==> config.mk <==
export PLATFORM = ihp-sg13g2
export DESIGN_NAME = vga_timing_gen
export DESIGN_NICKNAME = d
export VERILOG_FILES = /design/src/rtl/vga_pkg.sv /design/src/rtl/vga_axis_counter.sv /design/src/rtl/vga_timing_gen.sv
export SDC_FILE = /design/constraint.sdc
export NUM_CORES = 1
export LEC_CHECK = 0
export BUFFER_PORTS_ARGS = -buffer_cell sg13g2_buf_2
export CAP_MARGIN = 15
export CORE_ASPECT_RATIO = 1.1
export CORE_MARGIN = 22
export CORE_UTILIZATION = 37
export CTS_CLUSTER_SIZE = 7
export DETAILED_ROUTE_END_ITERATION = 7
export GPL_ROUTABILITY_DRIVEN = 0
export PLACE_DENSITY_LB_ADDON = 0.12
export SLEW_MARGIN = 20
export SYNTH_ARGS = -nofsm -noshare
export SYNTH_HDL_FRONTEND = slang
export SYNTH_SLANG_ARGS = --single-unit
==> constraint.sdc <==
create_clock -name CLOCK_50 -period 2 [get_ports CLOCK_50]
set_clock_uncertainty 0.2 [all_clocks]
set_input_delay 0.2 -clock CLOCK_50 [delete_from_list [all_inputs] [get_ports CLOCK_50]]
set_output_delay 0.2 -clock CLOCK_50 [all_outputs]
set_load 0.02 [all_outputs]
==> src/rtl/vga_pkg.sv <==
// Shared constants for the VGA raster engine: colour-source modes,
// 640x480@60 default timing and the per-axis region encoding.
package vga_pkg;

  localparam logic MODE_EXT   = 1'b0;
  localparam logic MODE_CYCLE = 1'b1;

  localparam int VGA_CLK_DIV  = 2;
  localparam int VGA_H_ACTIVE = 640;
  localparam int VGA_H_FP     = 16;
  localparam int VGA_H_SYNC   = 96;
  localparam int VGA_H_BP     = 48;
  localparam int VGA_V_ACTIVE = 480;
  localparam int VGA_V_FP     = 10;
  localparam int VGA_V_SYNC   = 2;
  localparam int VGA_V_BP     = 33;

  localparam logic [1:0] RGN_ACTIVE = 2'd0;
  localparam logic [1:0] RGN_FRONT  = 2'd1;
  localparam logic [1:0] RGN_SYNC   = 2'd2;
  localparam logic [1:0] RGN_BACK   = 2'd3;

endpackage

==> src/rtl/vga_axis_counter.sv <==
// One raster axis: wrapping position counter plus region decode.
// The same block serves horizontal and vertical timing.
module vga_axis_counter
  import vga_pkg::*;
#(
  parameter int W      = 11,
  parameter int ACTIVE = 640,
  parameter int FP     = 16,
  parameter int SYNC   = 96,
  parameter int TOTAL  = 800
) (
  input  logic         i_clk,
  input  logic         i_rst_n,
  input  logic         i_en,
  output logic [W-1:0] o_cnt,
  output logic         o_wrap,
  output logic [1:0]   o_region
);

  logic [W-1:0] r_cnt;
  logic         w_last;

  assign w_last = (r_cnt == W'(TOTAL - 1));
  assign o_wrap = i_en & w_last;
  assign o_cnt  = r_cnt;

  always_ff @(posedge i_clk or negedge i_rst_n) begin
    if (!i_rst_n)   r_cnt <= '0;
    else if (i_en)  r_cnt <= w_last ? '0 : r_cnt + 1'b1;
  end

  always_comb begin
    o_region = RGN_BACK;
    if (r_cnt < W'(ACTIVE))                  o_region = RGN_ACTIVE;
    else if (r_cnt < W'(ACTIVE + FP))        o_region = RGN_FRONT;
    else if (r_cnt < W'(ACTIVE + FP + SYNC)) o_region = RGN_SYNC;
  end

endmodule

==> src/rtl/vga_timing_gen.sv <==
// Parametrised VGA raster engine: pixel enable, H/V timing, sync, blanking
// and colour muxing. Define VGA_TIMING_BORDER_EN for a white alignment border.
module vga_timing_gen
  import vga_pkg::*;
#(
  parameter int CLK_DIV    = VGA_CLK_DIV,
  parameter int H_ACTIVE   = VGA_H_ACTIVE,
  parameter int H_FP       = VGA_H_FP,
  parameter int H_SYNC     = VGA_H_SYNC,
  parameter int H_BP       = VGA_H_BP,
  parameter int V_ACTIVE   = VGA_V_ACTIVE,
  parameter int V_FP       = VGA_V_FP,
  parameter int V_SYNC     = VGA_V_SYNC,
  parameter int V_BP       = VGA_V_BP,
  parameter int SYNC_POL   = 0,
  parameter int COLOR_W    = 4,
  parameter int FRAME_HOLD = 60
) (
  input  logic               CLOCK_50,
  input  logic               RESET_N,
  input  logic               mode,
  input  logic [COLOR_W-1:0] pix_r,
  input  logic [COLOR_W-1:0] pix_g,
  input  logic [COLOR_W-1:0] pix_b,
  output logic [10:0]        pixel_x,
  output logic [9:0]         pixel_y,
  output logic               pix_ce,
  output logic               frame_start,
  output logic               de,
  output logic               VGA_HS,
  output logic               VGA_VS,
  output logic [COLOR_W-1:0] VGA_R,
  output logic [COLOR_W-1:0] VGA_G,
  output logic [COLOR_W-1:0] VGA_B
);

  localparam int   H_TOT    = H_ACTIVE + H_FP + H_SYNC + H_BP;
  localparam int   V_TOT    = V_ACTIVE + V_FP + V_SYNC + V_BP;
  localparam int   DIV_W    = (CLK_DIV > 1) ? $clog2(CLK_DIV) : 1;
  localparam int   FC_W     = (FRAME_HOLD > 1) ? $clog2(FRAME_HOLD) : 1;
  localparam logic SYNC_ACT = (SYNC_POL != 0);

  logic                w_ce, w_h_wrap, w_v_en, w_fs, w_act;
  logic [1:0]          w_h_rgn, w_v_rgn;
  logic [COLOR_W-1:0]  w_r, w_g, w_b;
  logic                r_mode, r_de, r_hs, r_vs;
  logic [FC_W-1:0]     r_fcnt;
  logic [2:0]          r_cidx;
  logic [COLOR_W-1:0]  r_r, r_g, r_b;

  // With no division, the strobe still stays low until the first clock after reset.
  if (CLK_DIV > 1) begin : g_div
    logic [DIV_W-1:0] r_div;
    always_ff @(posedge CLOCK_50 or negedge RESET_N) begin
      if (!RESET_N)                          r_div <= '0;
      else if (r_div == DIV_W'(CLK_DIV - 1)) r_div <= '0;
      else                                   r_div <= r_div + 1'b1;
    end
    assign w_ce = (r_div == DIV_W'(CLK_DIV - 1));
  end else begin : g_nodiv
    logic r_run;
    always_ff @(posedge CLOCK_50 or negedge RESET_N) begin
      if (!RESET_N) r_run <= 1'b0;
      else          r_run <= 1'b1;
    end
    assign w_ce = r_run;
  end

  vga_axis_counter #(
    .W(11), .ACTIVE(H_ACTIVE), .FP(H_FP), .SYNC(H_SYNC), .TOTAL(H_TOT)
  ) u_h (
    .i_clk(CLOCK_50), .i_rst_n(RESET_N), .i_en(w_ce),
    .o_cnt(pixel_x), .o_wrap(w_h_wrap), .o_region(w_h_rgn)
  );

  assign w_v_en = w_h_wrap & w_ce;

  vga_axis_counter #(
    .W(10), .ACTIVE(V_ACTIVE), .FP(V_FP), .SYNC(V_SYNC), .TOTAL(V_TOT)
  ) u_v (
    .i_clk(CLOCK_50), .i_rst_n(RESET_N), .i_en(w_v_en),
    .o_cnt(pixel_y), .o_wrap(), .o_region(w_v_rgn)
  );

  assign w_fs  = w_ce & (pixel_x == '0) & (pixel_y == '0);
  assign w_act = (w_h_rgn == RGN_ACTIVE) & (w_v_rgn == RGN_ACTIVE);

  always_comb begin
    w_r = pix_r;
    w_g = pix_g;
    w_b = pix_b;
    if (r_mode == MODE_CYCLE) begin
      w_r = {COLOR_W{r_cidx[2]}};
      w_g = {COLOR_W{r_cidx[1]}};
      w_b = {COLOR_W{r_cidx[0]}};
    end
`ifdef VGA_TIMING_BORDER_EN
    if (pixel_x == 11'd0 || pixel_x == 11'(H_ACTIVE - 1) ||
        pixel_y == 10'd0 || pixel_y == 10'(V_ACTIVE - 1)) begin
      w_r = '1;
      w_g = '1;
      w_b = '1;
    end
`endif
  end

  // Mode and colour index only move at frame boundaries so a frame is never mixed.
  always_ff @(posedge CLOCK_50 or negedge RESET_N) begin
    if (!RESET_N) begin
      r_mode <= MODE_EXT;
      r_fcnt <= '0;
      r_cidx <= '0;
    end else if (w_fs) begin
      r_mode <= mode;
      if (r_fcnt == FC_W'(FRAME_HOLD - 1)) begin
        r_fcnt <= '0;
        r_cidx <= r_cidx + 1'b1;
      end else begin
        r_fcnt <= r_fcnt + 1'b1;
      end
    end
  end

  always_ff @(posedge CLOCK_50 or negedge RESET_N) begin
    if (!RESET_N) begin
      r_de <= 1'b0;
      r_hs <= ~SYNC_ACT;
      r_vs <= ~SYNC_ACT;
      r_r  <= '0;
      r_g  <= '0;
      r_b  <= '0;
    end else if (w_ce) begin
      r_de <= w_act;
      r_hs <= (w_h_rgn == RGN_SYNC) ? SYNC_ACT : ~SYNC_ACT;
      r_vs <= (w_v_rgn == RGN_SYNC) ? SYNC_ACT : ~SYNC_ACT;
      r_r  <= w_act ? w_r : '0;
      r_g  <= w_act ? w_g : '0;
      r_b  <= w_act ? w_b : '0;
    end
  end

  assign pix_ce      = w_ce;
  assign frame_start = w_fs;
  assign de          = r_de;
  assign VGA_HS      = r_hs;
  assign VGA_VS      = r_vs;
  assign VGA_R       = r_r;
  assign VGA_G       = r_g;
  assign VGA_B       = r_b;

endmodule

==> results of run 1 <==
==> registers in the layout (all words and copies together) (netlist names) <==
signal	count
pix_ce	1
u_h.o_cnt	11
VGA_HS	1
u_v.o_cnt	10
VGA_R	4
VGA_G	4
r_cidx	3
VGA_VS	1
de	1
VGA_B	4
r_mode	1
r_fcnt	6
==> metal layers <==
metal / vias up / part of all wire, % / global-route usage, %
Metal1: 960 / - / -
Metal2: 780 / 56 / 12.3
Metal3: 12 / 44 / 7.57
Metal4: 0 / 0.41 / 0
Metal5: - / 0 / 0
==> Yosys cell counts <==
cell type | number | share of area (%)
dfrbpq_1 | 47 | 56
o21ai_1 | 33 | 7.3
inv_1 | 21 | 2.8
nand2_1 | 14 | 2.5
nor2b_1 | 14 | 3.1
xnor2_1 | 14 | 5.0
nand4_1 | 10 | 2.7
nor2_1 | 10 | 1.8
nand3_1 | 9 | 2.0
a21o_1 | 6 | 1.9
and2_1 | 6 | 1.3
nor3_1 | 6 | 1.3
xor2_1 | 6 | 2.1
buf_1 | 5 | 0.89
nand2b_1 | 4 | 0.89
nor4_2 | 4 | 2.1
a21oi_1 | 3 | 0.67
nand3b_1 | 3 | 0.93
nor4_1 | 3 | 0.80
and4_1 | 2 | 0.71
mux2_1 | 2 | 0.89
or3_1 | 2 | 0.62
and4_2 | 1 | 0.40
buf_2 | 1 | 0.22
buf_4 | 1 | 0.36
or4_1 | 1 | 0.36
==> how the worst min path moves through the flow <==
stage	end	from	slack, ps	depth (start not counted)
2_1_floorplan	r_fcnt[1]	r_fcnt[1]	60	1
3_3_place_gp	r_fcnt[1]	r_fcnt[1]	70	1
3_5_place_dp	VGA_HS	VGA_HS	80	2
4_1_cts	VGA_G[0]	pix_g[0]	40	4
5_1_grt	VGA_G[2]	pix_g[2]	40	4
6_report	VGA_G[0]	pix_g[0]	50	4
==> kinds of logic (layout without fill, tap and decap cells) <==
logic type	count (synthesis)	after routing	share of synthesized area, %
AO/OA/AOI/OAI	42	42	9.86
XOR/XNOR	20	20	7.10
buffers and inverters	28	100	4.26
flip-flops	47	47	56.3
multiplexers	2	2	0.888
AND/OR/NAND/NOR	89	89	21.5
==> layout make-up <==
cell class	instances	area, um^2	share of cell area, %
Timing Repair Buffer	69	615	12.9
Sequential cell	47	2300	48.2
Multi-Input combinational cell	153	1610	33.7
Clock buffer	9	131	2.73
Clock inverter	1	5.44	0.114
Inverter	21	114	2.39
==> metrics by stage <==
step	hold slack, ps	std cells
6_report	47.0	300
5_1_grt	40.5	300
4_1_cts	35.1	300
3_5_place_dp	76.8	288
3_3_place_gp	70.2	288
2_1_floorplan	59.0	228
==> power breakdown <==
group	internal [W]	switching (W)
Sequential	0.00126	0.00000372
Combinational	0.0000275	0.0000344
Clock	0.000167	0.000197
Total	0.00146	0.000235
==> critical path, stage by stage, from the launching register on <==
cell and delay, ps:
dfrbpq_1 240, nor4_1 170, nand4_1 160, nor4_2 380, buf_2 200
==> flow_summary.ini, run 1 <==
[synthesis]
synth.avg_cell_area_um2 = 17.9
syn_nets = 243
syn_inst = 228
synth.distinct_cells = 26
synth_seq_area_share_pct = 56.3
yosys_register_bits = 47
syn-cell-area_um2 = 4090
ys_warn_count = 1

[route]
vias = 1752
viasPerCell = 5.84
wl_metal2_um = 4200
dr_wl_metal3_um = 3320
drt_iter0_drc = 71
drc_errors = 0
drt_first_pass_iters = 4
postRouteWirelength_um = 7540
wl_per_cell_um = 25.1
ant_nets = 0
metal4_wirelength_um = 31

[final_layout]
area_growth_pct = 16.9
final_nets = 316
diodes = 0
fillers = 659
drive_gt1_share_pct = 22.3
postLayoutCoreUtil_pct = 45.2
final_cell_mix = 53 x buf_2, 47 x dfrbpq_1, 33 x o21ai_1
final_common_cell = buf_2
stdcell_area_um2 = 4780

[sta]
fin_crit_sh_pct = 89.7
slew_headroom_pct = 84.5
setup_ws_ps = 205
period_needed_ps = 1790
rsz0062_at_grt = false
fanout_violations = 0
tns_ps = 0
timing.fmax_ghz = 0.557
slew_violations = 0
tightestPinTransition_ps = 389
setup_viol = 0
finalHoldViolCount = 0

[power_and_ir_drop]
power_density_nw_per_um2 = 355
p_leak_nw = 378
vdd_ir_drop_max_mv = 1.98
power_w = 0.00169

[floorplanning]
die_w_um = 144
die_area_um2 = 22200
core_area_um2 = 10600
rows = 28
tap_cells = 0
dieHeight_um = 154
start_util_pct = 38.7
io_pins = 53

[clocking]
clock_latency_ps = 230
cts.path.max_buffers = 2
clk_pin_slew_ps = 40
post_cts_resized = 0
clkSinkCount = 47
hold_buffers = 2
cts_tree = done
cts_buffers = 9
cts-root-buf = buf_4
cts_setup_buffers = 0
htreeDepth = 3

[worst_setup_path]
startpoint = u_v.o_cnt[2]
endpoint_kind = output pin
startpoint_type = register
r2r-start = u_v.o_cnt[2]
cp.arrival_ps = 1390
reg2reg_depth = 6
cp_data_required_time_ps = 1600
crit_fanout = 8
crit_end = frame_start
rrSetupSlack_ps = 320
timing.rr.end = r_fcnt[4]
path_class = register to output pin

[global_route]
grt_max_degree = 9
grt_use_total_pct = 4.82
antenna_found_initial = 0
grt_pass1_wl_um = 12000
grt_pass1_vias = 1857
grt_overflow_total = 0

[place]
dp_slack_ps = 299
hpwl_um = 5900
placed_cell_area_um2 = 4610
io_buffers = 52

[status]
status = finished clean

[run]
cap_viol_max_count = 0

[worst_hold_path]
holdCritPathClass = primary input to register
(Power assumes the default switching activity.)
==> run 2, diff against run 1 <==
--- a/config.mk
+++ b/config.mk
@@ -19,2 +19,3 @@
 export SYNTH_HDL_FRONTEND = slang
+export SYNTH_HIERARCHICAL = 1
 export SYNTH_SLANG_ARGS = --single-unit
==> constraint.sdc (replaced) <==
create_clock -name CLOCK_50 -period 2.1 [get_ports CLOCK_50]
set_clock_uncertainty 0.2 [all_clocks]
set_input_delay 0.42 -clock CLOCK_50 [delete_from_list [all_inputs] [get_ports CLOCK_50]]
set_output_delay 0.42 -clock CLOCK_50 [all_outputs]
set_load 0.02 [all_outputs]
==> flow_summary.ini, run 2 <==
[worst_setup_path]
startpoint_type = register
startpoint = u_v/o_cnt[1]
reg2reg_depth = 8
endpoint_kind = output pin
cpPeakStageDelay_ps = 270
cp.arrival_ps = 1290
crit_chain = nor4_1, nand2_1, nor3_2, buf_2
r2r-start = u_h/o_cnt[0]
rrSetupSlack_ps = 270
critPathTopFamily = simple AND/OR/NAND/NOR gates
cp_num_buf_inv = 1
timing.rr.end = u_v/o_cnt[8]
crit_fanout = 8
cp_data_required_time_ps = 1480
path_class = register to output pin
critical_path.slowest_cell = dfrbpq_1

[synthesis]
syn-cell-area_um2 = 4480
synth.area.top_cells = dfrbpq_1 51%, o21ai_1 6.5%, xnor2_1 4.5%, inv_1 3.3%, nor2b_1 3.0%
synth_top_area_share_pct = 51.4
syn_nets = 273
synth_top_cells_by_count = 47 x dfrbpq_1, 32 x o21ai_1, 27 x inv_1
synth.distinct_cells = 29
syn_inst = 258
synth.avg_cell_area_um2 = 17.4
synth_ff_type = dfrbpq_1
synth_most_common_cell = dfrbpq_1
synth_seq_area_share_pct = 51.4
synth_top_area_cell = dfrbpq_1
yosys_register_bits = 47
ys_warn_count = 5

[route]
drt_first_pass_iters = 5
wl_metal2_um = 4960
ant_nets = 0
wl_per_cell_um = 27.1
postRouteWirelength_um = 9090
drt_iter0_drc = 145
vias = 2085
metal4_wirelength_um = 117
viasPerCell = 6.21
drc_errors = 0
dr_wl_metal3_um = 4020

[global_route]
grt_pass1_vias = 2130
grt_max_degree = 9
grt_overflow_total = 0
grt_use_total_pct = 5.38
antenna_found_initial = 0
grt_pass1_wl_um = 14000

[final_layout]
largest_reg_flops = 11
final_cell_mix = 54 x buf_2, 47 x dfrbpq_1, 32 x o21ai_1
final_common_cell = buf_2
stdcell_area_um2 = 5180
final_nets = 352
drive_gt1_share_pct = 21.7
area_growth_pct = 15.7
layout.cells.non_filler = 336
diodes = 0

[sta]
period_needed_ps = 1910
tightestPinTransition_ps = 269
rsz0062_at_grt = false
tns_ps = 0
finalHoldViolCount = 0
fin_crit_sh_pct = 91.0
timing.fmax_ghz = 0.523
fanout_violations = 0
slew_headroom_pct = 89.3
setup_viol = 0
whs_ps = 80.8
slew_violations = 0
setup_ws_ps = 189

[clocking]
clkSinkCount = 47
cts-root-buf = buf_4
cts.path.max_buffers = 2
clock_latency_ps = 240
htreeDepth = 3
cts_buffers = 9
clk_pin_slew_ps = 50
cts_tree = done

[floorplanning]
die_w_um = 149
tap_cells = 0
rows = 30
start_util_pct = 37.7
dieHeight_um = 159
die_area_um2 = 23700
core_area_um2 = 11900
io_pins = 53

[place]
placed_cell_area_um2 = 5020
dp.cells = 324
dp_slack_ps = 289
io_buffers = 52
hpwl_um = 7100

[worst_hold_path]
min_to = r_cidx[2]
holdCritStartpoint = r_cidx[2]
worstHoldPathCells = 1
holdCritPathClass = register to register

[power_and_ir_drop]
vdd_ir_drop_max_mv = 3.07
power_density_nw_per_um2 = 313
p_leak_nw = 434

[run]
cap_viol_max_count = 0

[status]
status = finished clean
run 2: changes by cell type after synthesis, sizes merged, moves of 2 or more:
cell	change
and2	+3
inv	+6
and3	+4
nor4	+10
and4	+2
a22oi	+3
mux2	+2
nand4	+2
xor2	+2
nand2b	-4
run 2: kinds of logic (layout without fill, tap and decap cells):
family / after synthesis / in the layout / synth area share, %
AOI/OAI and AO/OA: 45 / 45 / 9.84
xor gates and xnor gates: 22 / 22 / 7.13
buffers and inverters: 34 / 112 / 5.19
DFF: 47 / 47 / 51.4
muxes: 4 / 4 / 1.62
and+or+nand+nor: 106 / 106 / 24.8
run 2: timing repair:
item                       CTS  global route
hold buffers                 0             0
gates resized for setup      0             1
setup buffers                0             2
setup endpoints to repair    0             1
run 2: report_power, final:
part	switching (W)	internal [W]
Clock	0.000198	0.000159
Sequential	0.00000371	0.00120
Combinational	0.0000317	0.0000253
Total	0.000233	0.00139
run 2: routing by layer:
metal   GRT usage (%)  vias up  part of all wire, %
Metal5              0        -                    0
Metal2           13.8      949                   55
Metal4              0        0                  1.3
Metal3           8.30       33                   44
Metal1              -     1103                    -
run 2: worst max path at each step:
stage / to / cells past startpoint
global placement: u_v/o_cnt[8] / 8
floorplan: u_v/o_cnt[8] / 10
detailed placement: u_v/o_cnt[8] / 8
finish: frame_start / 4
global route: frame_start / 4
CTS: frame_start / 4
run 2: cell type report:
cell class,instances,area [um^2]
Clock buffer,9,131
Clock inverter,1,5.44
Fill cell,760,6680
Inverter,27,147
Multi-Input combinational cell,177,1950
Sequential cell,47,2300
Timing Repair Buffer,75,650
run 2: stage by stage:
stage,power (W),utilization (%)
3_5_place_dp,0.00128,42.3
3_3_place_gp,0.00128,42.3
5_1_grt,0.00167,43.7
6_report,0.00162,43.7
4_1_cts,0.00164,43.5
2_1_floorplan,0.00125,-
==> run 3, diff against run 2 <==
--- a/config.mk
+++ b/config.mk
@@ -16,2 +16,3 @@
 export PLACE_DENSITY_LB_ADDON = 0.12
+export SKIP_CTS_REPAIR_TIMING = 1
 export SLEW_MARGIN = 20
@@ -19,3 +20,2 @@
 export SYNTH_HDL_FRONTEND = slang
-export SYNTH_HIERARCHICAL = 1
 export SYNTH_SLANG_ARGS = --single-unit
--- a/constraint.sdc
+++ b/constraint.sdc
@@ -4,2 +4,2 @@
 set_output_delay 0.42 -clock CLOCK_50 [all_outputs]
-set_load 0.02 [all_outputs]
+set_load 0.005 [all_outputs]
==> flow_summary.ini, run 3 (same netlist as run 1, synthesis figures left out) <==
[status]
status = finished clean

[route]
viasPerCell = 5.83
drc_errors = 0
vias = 1736
drt_first_pass_iters = 4
wl_metal2_um = 4030
dr_wl_metal3_um = 3470
drt_iter0_drc = 80
metal4_wirelength_um = 76
postRouteWirelength_um = 7580
wl_per_cell_um = 25.4
ant_nets = 0

[final_layout]
final_common_cell = buf_2
largest_reg_flops = 11
final_nets = 314
final_cell_mix = 53 x buf_2, 47 x dfrbpq_1, 33 x o21ai_1
diodes = 0
drive_gt1_share_pct = 22.5
area_growth_pct = 16.1

[global_route]
antenna_found_initial = 0
grt_pass1_vias = 1844
grt_max_degree = 9
grt_pass1_wl_um = 11900
grt_use_total_pct = 4.86
grt_overflow_total = 0

[clocking]
htreeDepth = 3
cts_tree = done
cts-root-buf = buf_4
cts.path.max_buffers = 2
cts_buffers = 9
clk_pin_slew_ps = 50
clkSinkCount = 47
clock_latency_ps = 230

[worst_setup_path]
path_class = register to output pin
endpoint_kind = output pin
cpPeakStageDelay_ps = 350
cp_data_required_time_ps = 1480
cp_common_cell = nor4_2
critical_path.slowest_cell = nor4_2
critPathTopFamily = simple AND/OR/NAND/NOR gates
cp_num_buf_inv = 1
startpoint_type = register
crit_fanout = 7
crit_chain = nor4_2, nand4_1, nor4_2, buf_2
cp.arrival_ps = 1330

[worst_hold_path]
holdCritPathClass = register to register

[sta]
whs_ps = 85.8
finalHoldViolCount = 0
slew_violations = 0
setup_viol = 0
fin_crit_sh_pct = 92.8
rsz0062_at_grt = false
tns_ps = 0
period_needed_ps = 1950
slew_headroom_pct = 86.2
fanout_violations = 0
timing.fmax_ghz = 0.513
tightestPinTransition_ps = 346

[place]
io_buffers = 52
hpwl_um = 5880

[power_and_ir_drop]
power_density_nw_per_um2 = 339
p_leak_nw = 382
vdd_ir_drop_max_mv = 2.82

[floorplanning]
tap_cells = 0
die_area_um2 = 22200
io_pins = 53
start_util_pct = 38.7
die_w_um = 144
rows = 28
core_area_um2 = 10600
dieHeight_um = 154

[run]
cap_viol_max_count = 0
## run 3: cell count changes in the layout (fill, tap and decap cells not counted), moves of 3 or more
cell      before  now
and3_1         4    0
inv_1         28   22
nor4_1        11    3
nand2b_1       0    4
and2_1         9    6
a22oi_1        3    0
buf_1         20   14
## run 3: area by class of cell
class / count / area (um^2)
clock buffer: 9 / 131
multi-input combinational: 153 / 1610
fill: 658 / 5820
inverter: 21 / 114
clock inverter: 1 / 5.44
sequential: 47 / 2300
timing repair buffer: 67 / 582
## run 3: path summary, 6_finish.rpt
kind,startpoint,to,slack (ps),depth (start not counted)
max,u_v.o_cnt[6],frame_start,150,4
min,VGA_HS,VGA_HS,90,2
max reg2reg,u_v.o_cnt[6],r_fcnt[3],380,6
min reg2reg,VGA_HS,VGA_HS,90,2
max in group asynchronous,RESET_N,de,1020,3
min in group asynchronous,RESET_N,VGA_B[0],230,1
## run 3: per-stage QoR
step	area [um^2]	cells	worst slack, ps	power, W	utilization [%]
2_1_floorplan	4090	228	558	0.00124	-
3_3_place_gp	4610	288	390	0.00127	43.6
3_5_place_dp	4610	288	370	0.00128	43.6
4_1_cts	4740	298	109	0.00162	44.9
5_1_grt	4740	298	3.15	0.00166	44.9
6_report	4740	298	151	0.00161	44.9
## run 3: tightest hold or removal path: stages, from the launching register on
cell and delay [ps]:
dfrbpq_1 180, nand2_1 40, o21ai_1 40
## run 3: report_power, final
| group | total, W | switching, W | internal, W |
|---|---|---|---|
| Combinational | 0.0000505 | 0.0000264 | 0.0000241 |
| Clock | 0.000353 | 0.000193 | 0.000159 |
| Sequential | 0.00121 | 0.00000325 | 0.00120 |
| Total | 0.00161 | 0.000223 | 0.00139 |
## run 3: routing by layer
layer / GRT usage, % / up-vias / part of all wire (%)
Metal1: - / 955 / -
Metal2: 12.1 / 762 / 53
Metal3: 7.83 / 19 / 46
Metal4: 0 / 0 / 1.0
Metal5: 0 / - / 0
